--- src/rtl/int_pkg.sv ---
// Shared types and constants for the I8259 acknowledge / IVT fetch responder.
// The optional NMI input is enabled by defining NMI_EN.
package int_pkg;

  localparam int unsigned ADDR_W          = 20;
  localparam int unsigned DATA_W          = 16;
  localparam int unsigned VEC_W           = 8;
  localparam int unsigned CNT_W           = 4;
  localparam int unsigned IVT_ENTRY_SHIFT = 2;

  localparam logic [VEC_W-1:0]  NMI_VEC   = 8'd2;
  localparam logic [ADDR_W-1:0] CS_OFFSET = 20'd2;

  typedef enum logic [2:0] {
    IDLE,
    ACK,
    RD_IP,
    RD_CS,
    DONE
  } state_e;

  // Result handed to the core sequencer on completion
  typedef struct packed {
    logic [DATA_W-1:0] ip;
    logic [DATA_W-1:0] cs;
    logic [VEC_W-1:0]  vec;
    logic              hw;
  } svc_t;

  // IVT word address: base + vec*4 (+2 for the CS word), wrapping modulo 2^20
  function automatic logic [ADDR_W-1:0] ivt_addr(input logic [ADDR_W-1:0] base,
                                                 input logic [VEC_W-1:0]  vec,
                                                 input logic              cs_word);
    logic [ADDR_W-1:0] off;
    off = ADDR_W'(vec) << IVT_ENTRY_SHIFT;
    return base + off + (cs_word ? CS_OFFSET : '0);
  endfunction

endpackage

--- src/rtl/ivt_word_rd.sv ---
// Single 16-bit word read handshake: request raised the cycle after start,
// held until the acknowledge, read data presented alongside the completion strobe.
module ivt_word_rd
  import int_pkg::*;
(
  input  logic              clk,
  input  logic              rst_n,
  input  logic              start_c,
  input  logic [ADDR_W-1:0] addr,
  output logic              mem_req,
  output logic [ADDR_W-1:0] mem_addr,
  input  logic [DATA_W-1:0] mem_data,
  input  logic              mem_ack,
  output logic              done_c,
  output logic [DATA_W-1:0] rd_data_c
);

  logic              req_q, req_d;
  logic [ADDR_W-1:0] addr_q, addr_d;

  always_comb begin
    req_d  = req_q;
    addr_d = addr_q;
    if (req_q && mem_ack) begin
      req_d = 1'b0;
    end else if (start_c && !req_q) begin
      req_d  = 1'b1;
      addr_d = addr;
    end
  end

  always_ff @(posedge clk) begin
    if (!rst_n) begin
      req_q  <= 1'b0;
      addr_q <= '0;
    end else begin
      req_q  <= req_d;
      addr_q <= addr_d;
    end
  end

  assign mem_req   = req_q;
  assign mem_addr  = addr_q;
  assign done_c    = req_q & mem_ack;
  assign rd_data_c = mem_data;

endmodule

--- src/rtl/int_ack_ctrl.sv ---
// CPU-side responder for the I8259: INTR/INT n acceptance, acknowledge handshake, IVT fetch.
// Define NMI_EN to add the edge-triggered iNMI input (priority: INT n > NMI > INTR).
module int_ack_ctrl
  import int_pkg::*;
#(
  parameter logic [ADDR_W-1:0] IVT_BASE = 20'h00000,
  parameter int unsigned       ACK_TO   = 15
) (
  input  logic              iClk,
  input  logic              iRst,
  input  logic              iINT,
  input  logic [VEC_W-1:0]  iINT_T,
  output logic              oIntAck,
  input  logic              iIF,
  input  logic              iBoundary,
  input  logic              iSwReq,
  input  logic [VEC_W-1:0]  iSwVec,
`ifdef NMI_EN
  input  logic              iNMI,
`endif
  output logic              oBusy,
  output logic              oDone,
  output logic [DATA_W-1:0] oNewIP,
  output logic [DATA_W-1:0] oNewCS,
  output logic [VEC_W-1:0]  oVec,
  output logic              oHwTaken,
  output logic              oAckTO,
  output logic              oMemReq,
  output logic [ADDR_W-1:0] oMemAddr,
  input  logic [DATA_W-1:0] iMemData,
  input  logic              iMemAck
);

  state_e            state_q, state_d;
  logic [CNT_W-1:0]  cnt_q, cnt_d;
  logic              int_ack_q, int_ack_d;
  logic              busy_q, busy_d;
  logic              done_q, done_d;
  logic              ack_to_q, ack_to_d;
  svc_t              svc_q, svc_d;

  logic              rd_start_c;
  logic              rd_done_c;
  logic [DATA_W-1:0] rd_data_c;
  logic [ADDR_W-1:0] rd_addr_c;

`ifdef NMI_EN
  logic              nmi_prev_q, nmi_prev_d;
  logic              nmi_pend_q, nmi_pend_d;
  logic              nmi_take_c;
`endif

  assign rd_addr_c = ivt_addr(IVT_BASE, svc_q.vec, state_q == RD_CS);

  // Next-state, acceptance priority and result capture
  always_comb begin
    state_d    = state_q;
    cnt_d      = cnt_q;
    int_ack_d  = int_ack_q;
    busy_d     = busy_q;
    done_d     = 1'b0;
    ack_to_d   = ack_to_q;
    svc_d      = svc_q;
    rd_start_c = 1'b0;
`ifdef NMI_EN
    nmi_take_c = 1'b0;
`endif
    case (state_q)
      IDLE: begin
        if (iSwReq) begin
          svc_d.vec = iSwVec;
          svc_d.hw  = 1'b0;
          busy_d    = 1'b1;
          state_d   = RD_IP;
`ifdef NMI_EN
        end else if (iBoundary && nmi_pend_q) begin
          svc_d.vec  = NMI_VEC;
          svc_d.hw   = 1'b1;
          busy_d     = 1'b1;
          nmi_take_c = 1'b1;
          state_d    = RD_IP;
`endif
        end else if (iBoundary && iIF && iINT) begin
          svc_d.vec = iINT_T;
          svc_d.hw  = 1'b1;
          busy_d    = 1'b1;
          int_ack_d = 1'b1;
          cnt_d     = '0;
          state_d   = ACK;
        end
      end
      ACK: begin
        // A PIC that never drops INT still gets its latched vector serviced
        if (!iINT) begin
          int_ack_d = 1'b0;
          state_d   = RD_IP;
        end else if (cnt_q == CNT_W'(ACK_TO - 1)) begin
          ack_to_d  = 1'b1;
          int_ack_d = 1'b0;
          state_d   = RD_IP;
        end else begin
          cnt_d = cnt_q + CNT_W'(1);
        end
      end
      RD_IP: begin
        rd_start_c = !oMemReq;
        if (rd_done_c) begin
          svc_d.ip = rd_data_c;
          state_d  = RD_CS;
        end
      end
      RD_CS: begin
        rd_start_c = !oMemReq;
        if (rd_done_c) begin
          svc_d.cs = rd_data_c;
          done_d   = 1'b1;
          state_d  = DONE;
        end
      end
      DONE: begin
        busy_d  = 1'b0;
        state_d = IDLE;
      end
      default: state_d = IDLE;
    endcase
  end

`ifdef NMI_EN
  // Rising-edge capture; a new edge in the take cycle stays pending
  always_comb begin
    nmi_prev_d = iNMI;
    nmi_pend_d = (nmi_pend_q && !nmi_take_c) || (iNMI && !nmi_prev_q);
  end
`endif

  always_ff @(posedge iClk) begin
    if (!iRst) begin
      state_q    <= IDLE;
      cnt_q      <= '0;
      int_ack_q  <= 1'b0;
      busy_q     <= 1'b0;
      done_q     <= 1'b0;
      ack_to_q   <= 1'b0;
      svc_q      <= '0;
`ifdef NMI_EN
      nmi_prev_q <= 1'b0;
      nmi_pend_q <= 1'b0;
`endif
    end else begin
      state_q    <= state_d;
      cnt_q      <= cnt_d;
      int_ack_q  <= int_ack_d;
      busy_q     <= busy_d;
      done_q     <= done_d;
      ack_to_q   <= ack_to_d;
      svc_q      <= svc_d;
`ifdef NMI_EN
      nmi_prev_q <= nmi_prev_d;
      nmi_pend_q <= nmi_pend_d;
`endif
    end
  end

  ivt_word_rd u_rd (
    .clk       (iClk),
    .rst_n     (iRst),
    .start_c   (rd_start_c),
    .addr      (rd_addr_c),
    .mem_req   (oMemReq),
    .mem_addr  (oMemAddr),
    .mem_data  (iMemData),
    .mem_ack   (iMemAck),
    .done_c    (rd_done_c),
    .rd_data_c (rd_data_c)
  );

  assign oIntAck  = int_ack_q;
  assign oBusy    = busy_q;
  assign oDone    = done_q;
  assign oNewIP   = svc_q.ip;
  assign oNewCS   = svc_q.cs;
  assign oVec     = svc_q.vec;
  assign oHwTaken = svc_q.hw;
  assign oAckTO   = ack_to_q;

endmodule
--- config.mk ---
export PLATFORM = ihp-sg13g2
export DESIGN_NAME = int_ack_ctrl
export DESIGN_NICKNAME = d
export VERILOG_FILES = /design/src/rtl/int_pkg.sv /design/src/rtl/ivt_word_rd.sv /design/src/rtl/int_ack_ctrl.sv
export SDC_FILE = /design/constraint.sdc
export NUM_CORES = 1
export LEC_CHECK = 0
export BUFFER_PORTS_ARGS = -buffer_cell sg13g2_buf_1
export CAP_MARGIN = 20
export CORE_UTILIZATION = 52
export DETAILED_ROUTE_END_ITERATION = 10
export GPL_ROUTABILITY_DRIVEN = 0
export PLACE_DENSITY_LB_ADDON = 0.08
export SYNTH_ARGS = -nofsm -noshare
export SYNTH_HDL_FRONTEND = slang
export SYNTH_SLANG_ARGS = --single-unit
--- constraint.sdc ---
create_clock -name iClk -period 1.1 [get_ports iClk]
set_input_delay 0.055 -clock iClk [delete_from_list [all_inputs] [get_ports iClk]]
set_output_delay 0.055 -clock iClk [all_outputs]
set_load 0.02 [all_outputs]
After elaboration in Yosys (flattened, before gate mapping)
Cells that the tools add are included.
{"block": "totals", "register_bits": 73, "latchBits": 0, "ram_bits": 0, "romBits": 0, "inputBits": 39, "out_inout_bits": 66, "wordCells": 75, "mem_count": 0}
{"block": "classes", "n_addsub": 2, "multipliers": 0, "div_mod_pow": 0, "order_cmp": 0, "n_eq_ne": 13, "shifts": 0, "muxes": 24, "bitwise": 3, "reduce_logical": 21}
{"cell": "$mux W3", "n": 6}
{"cell": "$mux W9", "n": 2}
{"cell": "$mux W4", "n": 4}
{"cell": "$ne A2 B2 Y1 const B", "n": 6}
{"cell": "$pmux W3 S4", "n": 1}
{"cell": "$reduce_and A2 Y1", "n": 6}
{"cell": "$add A10 B2 Y11", "n": 1}
{"cell": "$pmux W4 S2", "n": 1}
{"cell": "$reduce_and A4 Y1", "n": 2}
{"cell": "$mux W1", "n": 7}
{"cell": "$eq A3 B2 Y1 const B", "n": 2}
{"cell": "$ne A3 B3 Y1 const B", "n": 2}
{"cell": "$reduce_bool A2 Y1", "n": 3}
{"cell": "$reduce_and A5 Y1", "n": 1}
{"cell": "$add A4 B1 Y4 const B", "n": 1}
{"cell": "$eq A4 B4 Y1 const B", "n": 1}
{"cell": "$logic_and A1 B1 Y1", "n": 4}
{"cell": "$pmux W1 S2", "n": 2}
{"cell": "$reduce_or A2 Y1", "n": 2}
{"cell": "$eq A3 B1 Y1 const B", "n": 1}
{"cell": "$eq A3 B3 Y1 const B", "n": 1}
{"cell": "$logic_not A3 Y1", "n": 1}
{"cell": "$reduce_and A3 Y1", "n": 1}
{"cell": "$mux W2", "n": 1}
{"cell": "other kinds (3)", "n": 4}

Logic depth before layout (Yosys ltp)
Gate-level depths: netlist of run 1.
{"block": "logic_depth", "ltp_word": 5, "ltp_mapped": 7, "ltp_nobuf": 5}

Modules after synthesis
Synthesis of run 1 repeated with hierarchy kept, for this count alone.
{"block": "hier_totals", "cells_unflattened": 364, "hier_area_um2": 6595.3}
{"mod": "int_ack_ctrl", "instances": 1, "cells_each": 255, "area_each_um2": 4550.5, "seq_area_each_um2": 2547.4}
{"mod": "ivt_word_rd", "instances": 1, "cells_each": 109, "area_each_um2": 2044.8, "seq_area_each_um2": 1028.8}

Worst setup path before layout of run 1
OpenSTA, ideal clock, no wires.
{"block": "synth_path", "path_type": "register to register", "start": "register u_rd.req_q, in the netlist u_rd.mem_req", "end": "register svc_q (netlist bit oNewCS[10])", "setup_ns": 0.117, "arrival_time_ns": 0.931, "required_ns": 0.983, "path_slack_ns": 0.053, "path_stages_with_launch": 7, "n_path_buf": 2, "period_less_slack_ns": 1.047, "path_cell_list": "dfrbpq_1 > nand2_1 > or3_1 > buf_8 > buf_16 > mux2_1 > and2_1"}
{"block": "synth_via", "elab_chain_len": 2}
{"element": "start, declared", "line": "ivt_word_rd.sv:18", "text": "logic req_q, req_d;"}
{"element": "start signal, assigned", "line": "ivt_word_rd.sv:37", "text": "req_q <= req_d;"}
{"element": "$and A1 B1 Y1", "line": "ivt_word_rd.sv:44", "text": "assign done_c = req_q & mem_ack;"}
{"element": "$reduce_and A2 Y1 (no source line)"}
{"element": "end signal, assigned", "line": "int_ack_ctrl.sv:156", "text": "svc_q <= svc_d;"}
{"element": "end, declared", "line": "int_ack_ctrl.sv:40", "text": "svc_t svc_q, svc_d;"}
Every way passes these cells.
A chain may end at the register's enable or synchronous reset.

Final worst setup path of run 1
{"block": "layout_path", "start": "register state_q[2]", "end": "register svc_q (netlist bit oNewCS[3])"}
{"block": "layout_via", "elab_chain_len": 2}
{"element": "start, declared", "line": "int_ack_ctrl.sv:34", "text": "state_e state_q, state_d;"}
{"element": "start signal, assigned", "line": "int_ack_ctrl.sv:150", "text": "state_q <= state_d;"}
{"element": "$eq A3 B2 Y1", "line": "int_ack_ctrl.sv:68", "text": "case (state_q)"}
{"element": "$reduce_and A2 Y1 (no source line)"}
Every way passes these cells.

==> impl_metrics.tcl, run 1 <==
set metrics [dict create \
    r2r_start "state_q[2]" \
    grt_overflow_total 0 \
    min-delay-start "iINT_T[6]" \
    layout_min_cycle_time_ns 1.02 \
    dieArea_sq_mm 0.0189 \
    ys_seq_area_share_pct 55.7 \
    relSlewSlack_pct 90.9 \
    drive_above_1_share_pct 8.40 \
    cpPeakStageDelay_ns 0.20 \
    fin_worst_skew_ns 0.00321 \
    htreeDepth 4 \
    worstPathRequired_ns 1.31 \
    area_growth_pct 35.9 \
    vdd_ir_drop_max_uv 7980 \
    setup_tns_ns 0 \
    fp.dieW_um 137 \
    dp_hpwl_um 8480 \
    maxCapViolations 0 \
    antenna_found_initial 0 \
    clkLatencyLatePin_ns 0.32 \
    yosys.cell_types.count 34 \
    portBuffers 93 \
    vias 2501 \
    die_h_um 137 \
    clock-sinks 62 \
    cp_max_fo 5 \
    num-fill-cells 460 \
    hold_viol 0 \
    p_per_area_mw_per_mm2 749 \
    final_common_cell "buf_1" \
    synth_area_sq_mm 0.00545 \
    grt_busiest_layer "Metal2" \
    synth_warnings 1 \
    drt-total-wl_um 10800 \
    critical_path_class "reg -> reg" \
    drv_fanout 1 \
    coreArea_sq_mm 0.0100 \
    first_pass_iters 5 \
    cp_slowest_cell "or3_1" \
    crit_chain "nand2b_2, or3_1, buf_1, mux2_1, and2_1" \
    grt_pass1_vias 2776 \
    use_metal3_pct 11.9 \
    maxSlewViolCount 0 \
    io_pins 105 \
    p_leak_nw 206 \
    clk_pin_slew_worst_paths_ns 0.03 \
    antenna_left 0 \
    power_mw 5.54 \
    avgRoutedWirePerCell_um 21.2 \
    cts_buffer_depth 2 \
    final_util_pct 74.0 \
    grt_max_degree 17 \
    first_iter_violations 116 \
    initial_core_util_pct 54.5 \
    synth-seq-cells 62 \
    use_metal4_pct 0 \
    rsz0062_at_grt "false" \
    fin_ws_ns 0.0846 \
    numCtsBuffers 17 \
    cp.arrival_ns 1.22 \
    avgSynthCellArea_sq_um 17.9 \
    status "finished with violations" \
    critPathCaptureType "flop" \
    viasPerCell 4.88 \
    taps 0 \
    nets 551 \
    worst_setup_path_start_kind "flop" \
    n_antenna_cell 0 \
    mostFrequentLayoutCells "120 x buf_1, 62 x tiehi, 60 x dfrbpq_1" \
    tightest_slew_ns 0.227 \
    drc_errors 0 \
    grt_util_all_layers_pct 8.05 \
    clock-root-buffer "buf_4" \
    violations "max-fanout violations" \
    dp_slack_ns 0.0347 \
    num_rows 26 \
    syn_inst 304 \
    fin_crit_sh_pct 92.3 \
    grt_pass1_wl_um 17300 \
    setup_viol 0 \
    grt_util_metal2_pct 21.5 \
    fmax_ghz 0.985 \
    holdCritPathClass "in -> reg" \
    crit_start "state_q[2]" \
    cts_tree "built" \
]
where the power goes:
group / switching [mW] / internal (mW) / total [mW]
Sequential: 0.0477 / 3.19 / 3.24
Clock: 0.612 / 1.10 / 1.71
Combinational: 0.329 / 0.264 / 0.593
layout make-up:
type	instances	area [sq um]	share of cell area [%]
Clock inverter	2	10.9	0.147
Multi-Input combinational cell	195	2010	27.2
Tie cell	73	530	7.16
Timing Repair Buffer	153	1360	18.4
Clock buffer	17	392	5.29
Inverter	10	56.2	0.760
Sequential cell	62	3040	41.1
final timing paths:
check         endpoint  slack, ns  depth (start not counted)
max          oNewCS[3]       0.08                          5
min reg2reg     oAckTO       0.28                          2
max reg2reg  oNewCS[3]       0.08                          5
min            oVec[6]       0.01                          4
timing repair:
action                                  CTS  global route
hold endpoints to repair                 26             1
gates resized for setup                   0             8
setup buffers                             0             4
hold buffers                             19             2
endpoints found under the setup margin    0            41
flip-flops by register name, indices dropped and copies added, names as in the netlist:
signal,cells
cnt_q,4
oAckTO,1
oBusy,1
oDone,1
oHwTaken,1
oIntAck,1
oNewCS,16
oNewIP,16
oVec,8
state_q,3
u_rd.mem_addr,9
u_rd.mem_req,1
logic make-up after synthesis:
family	share of synthesized area (%)
AO/OA/AOI/OAI	9.29
flip-flops	55.7
buffers and inverters	7.16
multiplexers	7.99
XOR/XNOR	0.266
AND/OR/NAND/NOR	19.3
other	0.266
synth_stat cells:
cell type  instances  area [sq um]
nand3_1            1          9.07
nand4_1            3          32.7
inv_2              1          7.26
a21o_1             1          12.7
buf_8              2          47.2
nand2b_1          17           154
a21oi_1           37           336
tielo              1          7.26
nand2_1           28           203
a22oi_1            1          10.8
nor4_2             1          21.8
inv_1              9          49.0
buf_16             1          45.4
and3_2             1          12.7
nand3b_1           1          12.7
or4_1              1          14.5
buf_2              1          9.07
nand2b_2           2          29.0
buf_4              1          14.5
or3_1              1          12.7
xor2_1             1          14.5
dfrbpq_1          62          3040
a221oi_1           2          29.0
or2_1              2          18.1
buf_1             30           218
nor2_1            15           109
and2_1            17           154
nor3_1            11          99.8
nor2b_1           10          90.7
mux2_1            24           435
o21ai_1           13           118
nor2_2             1          10.9
nor3_2             4          65.3
tiehi              1          7.26
routing by layer:
layer   vias to the layer above  wire (um)
Metal5                        -          0
Metal4                        0        197
Metal3                       29       4380
Metal2                     1082       6260
Metal1                     1390          -
worst max-delay path: cells and delay by family, from the launching register on:
family | cells | cell delay (ns)
flip-flops | 1 | 0.18
buffers and inverters | 1 | 0.15
multiplexers | 1 | 0.16
AND/OR/NAND/NOR | 3 | 0.41
metrics by stage:
stage	hold slack, ns	cell area [sq um]	cells
after floorplan	0.161	5960	375
after global placement	0.237	6590	468
final	0.0144	7400	512
after CTS	0.00113	7310	506
after global routing	0.00403	7400	512
after detailed placement	0.241	6590	468
(Power assumes the default switching activity.)
==> run 2: changes to the inputs <==
BUFFER_PORTS_ARGS = default   (was -buffer_cell sg13g2_buf_1)
CORE_UTILIZATION = 61   (was 52)
CTS_CLUSTER_DIAMETER = 80   (was default)
DONT_BUFFER_PORTS = 1   (was default)
==> impl_metrics.tcl, run 2 (synthesis gave the netlist of run 1 again) <==
set metrics [dict create \
    grt_busiest_layer "Metal2" \
    layout_min_cycle_time_ns 1.06 \
    grt_pass1_vias 2381 \
    maxCapViolations 0 \
    viasPerCell 5.37 \
    dp_slack_ns -0.0316 \
    grt_max_degree 19 \
    critPathCaptureType "flop" \
    avgRoutedWirePerCell_um 25.4 \
    fin_hold_ws_ns 0.0147 \
    htreeDepth 4 \
    num_rows 24 \
    vdd_ir_drop_max_uv 5380 \
    die_h_um 130 \
    rsz0062_at_grt "true" \
    grt_util_all_layers_pct 9.33 \
    fin_ws_ns 0.0397 \
    coreArea_sq_mm 0.00853 \
    fmax_ghz 0.943 \
    wl_metal3_um 4720 \
    use_metal4_pct 0.315 \
    n_antenna_cell 0 \
    p_int_mw 4.54 \
    crit_buf_inv 1 \
    fin_crit_sh_pct 96.4 \
    final_area_sq_mm 0.00705 \
    initial_core_util_pct 63.8 \
    cp.arrival_ns 1.24 \
    clk_pin_slew_worst_paths_ns 0.03 \
    cts_buffer_depth 2 \
    fp.dieW_um 130 \
    cpPeakStageDelay_ns 0.23 \
    holdCritPathClass "in -> reg" \
    portBuffers 0 \
    setup_viol 0 \
    maxSlewViolCount 0 \
    drt-total-wl_um 11200 \
    grt_util_metal2_pct 24.8 \
    taps 0 \
    dieArea_sq_mm 0.0168 \
    worst_setup_path_start_kind "flop" \
    first_pass_iters 4 \
    wl_metal2_um 6150 \
    p_per_area_mw_per_mm2 784 \
    p_leak_nw 145 \
    final_common_cell "tiehi" \
    violations "max-fanout violations" \
    drv_fanout 2 \
    io_pins 105 \
    mostFrequentLayoutCells "62 x tiehi, 59 x dfrbpq_1, 39 x dlygate4sd3_1" \
    worstPathRequired_ns 1.27 \
    dp_hpwl_um 7820 \
    swShare_pct 17.8 \
    relSlewSlack_pct 86.6 \
    power_switching_mw 0.987 \
    seq_power_share_pct 59.9 \
    critical_path_class "reg -> reg" \
    crit_chain "nand2b_2, nor3_2, buf_1, a22oi_1, a221oi_1" \
    hold_viol 0 \
    tightest_slew_ns 0.335 \
    metal4_wirelength_um 366 \
    use_metal3_pct 13.6 \
    vias 2375 \
    status "finished with violations" \
    cp_max_fo 8 \
    clock-root-buffer "buf_4" \
    fin_worst_skew_ns 0.00201 \
    first_iter_violations 106 \
    cp_slowest_cell "dfrbpq_2" \
    clkLatencyLatePin_ns 0.33 \
    clkPwrFrac_pct 30.8 \
    post_dp_cell_area_sq_mm 0.00587 \
    power_frac_comb_pct 9.3 \
    drive_above_1_share_pct 9.28 \
    grt_pass1_wl_um 16600 \
    numCtsBuffers 17 \
    antenna_left 0 \
    nets 481 \
    antenna_found_initial 0 \
    clock-sinks 62 \
    path_delay_family "simple AND/OR/NAND/NOR gates" \
    cts_tree "built" \
    drc_errors 0 \
    grt_overflow_total 0 \
    area_growth_pct 29.4 \
]
run 2: cell count changes in the layout (fill, tap and decap cells not counted), sizes merged:
cell | before | now
buf | 149 | 60
dlygate4sd3 | 21 | 39
dlygate4sd2 | 0 | 1
run 2: tightest hold or removal path: cells and delay by family:
family	cells	cell delay (ns)
simple gates	1	0.13
buf+inv	1	0.09
compound gates	1	0.03
run 2: per-stage QoR:
step                      TNS (ns)  instances  utilization (%)  total power, mW
after detailed placement    -0.141        371             68.8             3.69
after global routing       -0.0354        442             82.6             5.72
final                            0        442             82.6             5.53
after global placement           0        371             68.8             3.68
after floorplan                  0        375                -             3.64
after CTS                        0        430             81.0             5.49
run 2: worst paths after layout:
check | start | to | slack [ns] | cells after the start
worst max-delay path | state_q[1] | state_q[0] | 0.04 | 5
worst min-delay path | iRst | state_q[1] | 0.01 | 3
worst max register to register | state_q[1] | state_q[0] | 0.04 | 5
worst min register to register | cnt_q[2] | cnt_q[2] | 0.34 | 2
run 2: cell type report:
class / instances / area [sq um]
Clock buffer: 17 / 392
Clock inverter: 2 / 10.9
Fill cell: 303 / 1480
Inverter: 10 / 56.2
Multi-Input combinational cell: 195 / 2010
Sequential cell: 62 / 3040
Tie cell: 73 / 530
Timing Repair Buffer: 83 / 1010
run 2: timing repair:
action	CTS	global route
endpoints found under the hold margin	48	17
gates cloned	0	0
setup buffers	2	9
hold buffers	38	2
endpoints found under the setup margin	9	32
pin swaps	1	2
resized for setup	0	9
run 2: power by group through the flow:
stage | registers, mW | logic, mW | clock network, mW
floorplan | 3.28 | 0.353 | 0
global placement | 3.34 | 0.342 | 0
detailed placement | 3.34 | 0.350 | 0
CTS | 3.31 | 0.451 | 1.73
global route | 3.32 | 0.564 | 1.83
finish | 3.31 | 0.514 | 1.71
run 2: per-layer routing:
metal / share of wire (%) / vias up
Metal5: 0 / -
Metal4: 3.3 / 0
Metal3: 42 / 59
Metal2: 55 / 1063
Metal1: - / 1253
